## src/rtl/cdb_arbiter.sv

```systemverilog
// Common data bus arbiter: one holding slot per functional unit, up to two
// results broadcast per cycle on CDB/CDB2 in round-robin order.
module cdb_arbiter #(
  parameter int NUM_REQ = 4,
  parameter int ROB_W = 6,
  parameter int DATA_W = 32,
  parameter logic [ROB_W-1:0] INVALID_ROB = 6'b010000
) (
  input  logic                      clock,
  input  logic                      reset,
  input  logic                      flush,
  input  logic [NUM_REQ-1:0]        req_valid,
  input  logic [NUM_REQ*ROB_W-1:0]  req_rob,
  input  logic [NUM_REQ*DATA_W-1:0] req_data,
  output logic [NUM_REQ-1:0]        req_ready,
  output logic                      CDBiscast,
  output logic [ROB_W-1:0]          CDBrobNum,
  output logic [DATA_W-1:0]         CDBdata,
  output logic                      CDBiscast2,
  output logic [ROB_W-1:0]          CDBrobNum2,
  output logic [DATA_W-1:0]         CDBdata2
);

  localparam int PTR_W = (NUM_REQ > 1) ? $clog2(NUM_REQ) : 1;

  logic [NUM_REQ-1:0] slot_v;
  logic [ROB_W-1:0]   slot_rob [NUM_REQ];
  logic [DATA_W-1:0]  slot_data [NUM_REQ];
  logic [PTR_W-1:0]   rr_ptr;

  logic               g0_v, g1_v;
  logic [PTR_W-1:0]   g0, g1;
  logic [PTR_W-1:0]   scan_idx;
  logic [NUM_REQ-1:0] grant_mask;
  logic [NUM_REQ-1:0] accept;

  function automatic logic [PTR_W-1:0] wrap_inc(input logic [PTR_W-1:0] p);
    if (int'(p) == NUM_REQ - 1) return '0;
    return p + PTR_W'(1);
  endfunction

  // Walk the slots starting at rr_ptr; the first two valid ones win the buses.
  always_comb begin
    g0_v = 1'b0;
    g1_v = 1'b0;
    g0 = '0;
    g1 = '0;
    scan_idx = '0;
    for (int k = 0; k < NUM_REQ; k++) begin
      scan_idx = PTR_W'((int'(rr_ptr) + k) % NUM_REQ);
      if (slot_v[scan_idx]) begin
        if (!g0_v) begin
          g0_v = 1'b1;
          g0 = scan_idx;
        end else if (!g1_v) begin
          g1_v = 1'b1;
          g1 = scan_idx;
        end
      end
    end
  end

  always_comb begin
    grant_mask = '0;
    for (int i = 0; i < NUM_REQ; i++) begin
      grant_mask[i] = (g0_v && g0 == PTR_W'(i)) || (g1_v && g1 == PTR_W'(i));
    end
  end

  // A slot being drained this cycle can be refilled on the same edge.
  assign req_ready = {NUM_REQ{!flush}} & (~slot_v | grant_mask);
  assign accept    = req_valid & req_ready;

  always_ff @(posedge clock) begin
    for (int i = 0; i < NUM_REQ; i++) begin
      if (accept[i]) begin
        slot_rob[i]  <= req_rob[i*ROB_W +: ROB_W];
        slot_data[i] <= req_data[i*DATA_W +: DATA_W];
      end
    end
  end

  always_ff @(posedge clock or posedge reset) begin
    if (reset) begin
      slot_v     <= '0;
      rr_ptr     <= '0;
      CDBiscast  <= 1'b0;
      CDBrobNum  <= INVALID_ROB;
      CDBdata    <= '0;
      CDBiscast2 <= 1'b0;
      CDBrobNum2 <= INVALID_ROB;
      CDBdata2   <= '0;
    end else if (flush) begin
      slot_v     <= '0;
      rr_ptr     <= '0;
      CDBiscast  <= 1'b0;
      CDBrobNum  <= INVALID_ROB;
      CDBdata    <= '0;
      CDBiscast2 <= 1'b0;
      CDBrobNum2 <= INVALID_ROB;
      CDBdata2   <= '0;
    end else begin
      for (int i = 0; i < NUM_REQ; i++) begin
        if (accept[i]) slot_v[i] <= 1'b1;
        else if (grant_mask[i]) slot_v[i] <= 1'b0;
      end
      CDBiscast  <= g0_v;
      CDBrobNum  <= g0_v ? slot_rob[g0] : INVALID_ROB;
      CDBdata    <= g0_v ? slot_data[g0] : '0;
      CDBiscast2 <= g1_v;
      CDBrobNum2 <= g1_v ? slot_rob[g1] : INVALID_ROB;
      CDBdata2   <= g1_v ? slot_data[g1] : '0;
      if (g1_v) rr_ptr <= wrap_inc(g1);
      else if (g0_v) rr_ptr <= wrap_inc(g0);
    end
  end

endmodule
```

## config.mk

```make
export PLATFORM = asap7
export DESIGN_NAME = cdb_arbiter
export DESIGN_NICKNAME = d
export VERILOG_FILES = /design/src/rtl/cdb_arbiter.sv
export SDC_FILE = /design/constraint.sdc
export NUM_CORES = 1
export LEC_CHECK = 0
export BUFFER_PORTS_ARGS = -buffer_cell BUFx4_ASAP7_75t_R
export CORE_MARGIN = 1.2
export CORE_UTILIZATION = 45
export CORNER = BC
export CTS_CLUSTER_DIAMETER = 5
export DETAILED_ROUTE_END_ITERATION = 8
export PLACE_DENSITY = 0.7
export RECOVER_POWER = 50
export SLEW_MARGIN = 5
export SYNTH_ARGS = -nofsm -noshare
export SYNTH_HDL_FRONTEND = slang
export SYNTH_SLANG_ARGS = --single-unit
export TNS_END_PERCENT = 10
```

## constraint.sdc

```tcl
# times in ps, capacitances in fF
create_clock -name clock -period 320 [get_ports clock]
set_input_delay 16 -clock clock [delete_from_list [all_inputs] [get_ports clock]]
set_output_delay 16 -clock clock [all_outputs]
set_load 5 [all_outputs]
```

==> impl_metrics.toml <==
[status]
outcome = "completed"

[clock_tree]
cts_num_sinks = 236
cts_tree = "built"
clockBufferDepth = 3
root_buffer = "BUFx4"
clock_latency_ps = 69
numCtsBuffers = 36
path_clk_slew_ps = 11
htree_levels = 2

[synthesis]
synth_most_common_cell = "INVx1"
ys.flop_type = "DFFHQNx1"
synthDominantCellAreaShare_pct = 27.8
synth_area_leaders = "DFFHQNx1 (28%), DFFASRHQNx1 (20%), OAI22x1 (7.0%), AOI21x1 (5.8%), AO21x1 (5.0%)"
yosys_warnings = 1
synthCells = 1095
synth-seq-cells = 236
async_reset_ff_share_pct = 35.6
yosysUniqueCellTypes = 40
syn_area_per_cell_um2 = 0.146
yosysSeqAreaShare_pct = 47.7
synth_area_um2 = 160
synth_commonest_cells = "INVx1 (163), DFFHQNx1 (152), AO21x1 (91)"
synth_area_leader_cell = "DFFHQNx1"

[hold_path]
hp-class = "primary input to flop"
worstHoldStart = "flush"

[timing]
worst_slew_pin_slew_ps = 182
relSlewSlack_pct = 43.1
worst_slack_ps = 5.72
hold_viol_final = 0
fin_skew_ps = 5.16
max_freq_mhz = 3180
fin_crit_sh_pct = 98.2
maxSlewViolCount = 0
finalSetupViolCount = 0
rsz0062_at_grt = "true"
period_minus_slack_ps = 314

[routing]
antenna_left = 0
finalWirelength_um = 4790
drcViolationCount = 0
drtPass1Iterations = 5
vias_per_cell = 6.93
dr_total_vias = 14445
wl_per_cell_um = 2.30
drt_iter0_markers = 346

[finish]
nNetsFinal = 2079
post-route-util_pct = 67.6
antenna_cells = 0
drive_gt1_share_pct = 54.4
syn_to_final_growth_pct = 47.9

[worst_setup_path]
crit_chain = "BUFx6f -> AO21x1 -> AO32x1 -> OR4x2 -> BUFx16f -> AND2x4 -> BUFx4"
worstSetupStartpointType = "flop"
critical_path.max_stage_delay_ps = 45
crit_path_max_fanout = 40
crit_type = "flop to output pin"
crit_path_end_kind = "output pin"
crit_path_top_delay_cell = "DFFASRHQNx1"
crit_required_ps = 304
startpoint = "rr_ptr[1]$_DFFE_PP0P_"
regToRegStartpoint = "slot_v[1]$_DFFE_PP0P_"
crit_arrival_ps = 298

[floorplanning]
fp.dieH_um = 21.2
start_util_pct = 45.7
rows = 69
io_pins = 241
core_um2 = 349
dieWidth_um = 21.2
die-area_um2 = 451

[power_and_ir_drop]
p_leak_uw = 0.135
vdd_drop_max_mv = 6.20
power_density_nw_per_um2 = 16400

[global_routing]
use_m3_pct = 25.1
grt-ovfl-total = 0
grt_pass1_wl_um = 6940
grt_pass1_vias = 12803
use_m2_pct = 27.1
gr-usage-m4_pct = 3.32
grt_use_total_pct = 12.1
grt_start_max_net_pins = 48
grt.busiest_layer = "M2"

[placement]
preCtsSetupSlack_ps = 42.4
post-dp-hpwl_um = 2970
gp_congestion = 0.585
port_buffers = 240

[flow_run]
drv_cap = 0
## placed cells by master (no fill, tap or decap), types with 45 or more instances in the layout
cell,n
BUFx4,245
OA21x2,45
OAI22x1,77
TIEHIx1,84
AOI21x1,79
AND3x1,45
NAND2x1,81
DFFHQNx1,152
INVx1,162
BUFx2,515
AO21x1,89
DFFASRHQNx1,84
## kinds of logic after synthesis
family	share of synthesized area, %
flip-flops	47.7
other	0.0274
adder cells (fa/ha/maj)	0.164
XOR/XNOR	0.201
AO/OA/AOI/OAI	30.6
AND/OR/NAND/NOR	11.3
buffers and inverters	9.98
## path summary, 6_finish.rpt
path	slack, ps	to	depth (start not counted)
max	6	req_ready[1]	7
min	2	slot_v[1]$_DFFE_PP0P_	5
max reg2reg	37	slot_data[0][6]$_DFFE_PP_	11
min reg2reg	40	slot_data[2][1]$_DFFE_PP_	1
max in group asynchronous	191	CDBdata[6]$_DFF_PP0_	6
min in group asynchronous	15	slot_v[3]$_DFFE_PP0P_	5
## power breakdown
part / switching (µW) / internal [µW] / total [µW]
combinational: 615 / 665 / 1280
clock: 470 / 680 / 1150
sequential: 165 / 1280 / 1450
total: 1250 / 2630 / 3880
## routing by layer
| metal | wire length (µm) | up-vias |
|---|---|---|
| M7 | 0 | - |
| M6 | 0 | 0 |
| M5 | 205 | 2 |
| M4 | 579 | 218 |
| M3 | 2380 | 1184 |
| M2 | 1630 | 7650 |
| M1 | - | 5391 |
## registers in the layout, summed over array words and instances, names as in the netlist, 2 cells and up
register	count
slot_v	4
CDBdata2	32
CDBrobNum	6
slot_data	128
CDBrobNum2	6
CDBdata	32
rr_ptr	2
slot_rob	24
## cell type report
class | count | area (µm²)
multi-input cells | 593 | 67.8
fillers | 1654 | 113
tie cells | 84 | 3.67
well taps | 138 | 4.02
flip-flops and latches | 236 | 76.2
repair buffers | 801 | 67.6
clock inverters | 12 | 1.04
inverters | 168 | 7.44
clock buffers | 52 | 8.35
## through the flow
stage          cell area, µm²  instances  hold WS, ps  TNS (ps)  total power [µW]
3_3_place_gp              188       1500         35.1         0              2530
6_report                  236       2084         1.90         0              3880
4_1_cts                   222       1891        -32.5         0              3810
5_1_grt                   236       2084       -0.137    -0.730              3980
3_5_place_dp              188       1500         35.8         0              2540
2_1_floorplan             163       1178         17.1         0              2280
## what timing repair did
action                                  4_1_cts  5_1_grt
hold endpoints to repair                    181       85
cloned                                        0        1
endpoints found under the setup margin        3        3
setup buffers                                10        1
hold buffers                                317      191
resized for setup                             5       11
## critical path: cells and delay by family (launching register included)
| kind | cells | cell delay [ps] |
|---|---|---|
| buffers and inverters | 3 | 68 |
| flip-flops | 1 | 45 |
| AO/OA/AOI/OAI | 2 | 48 |
| AND/OR/NAND/NOR | 2 | 58 |
Power figures use the tool's default switching activity.
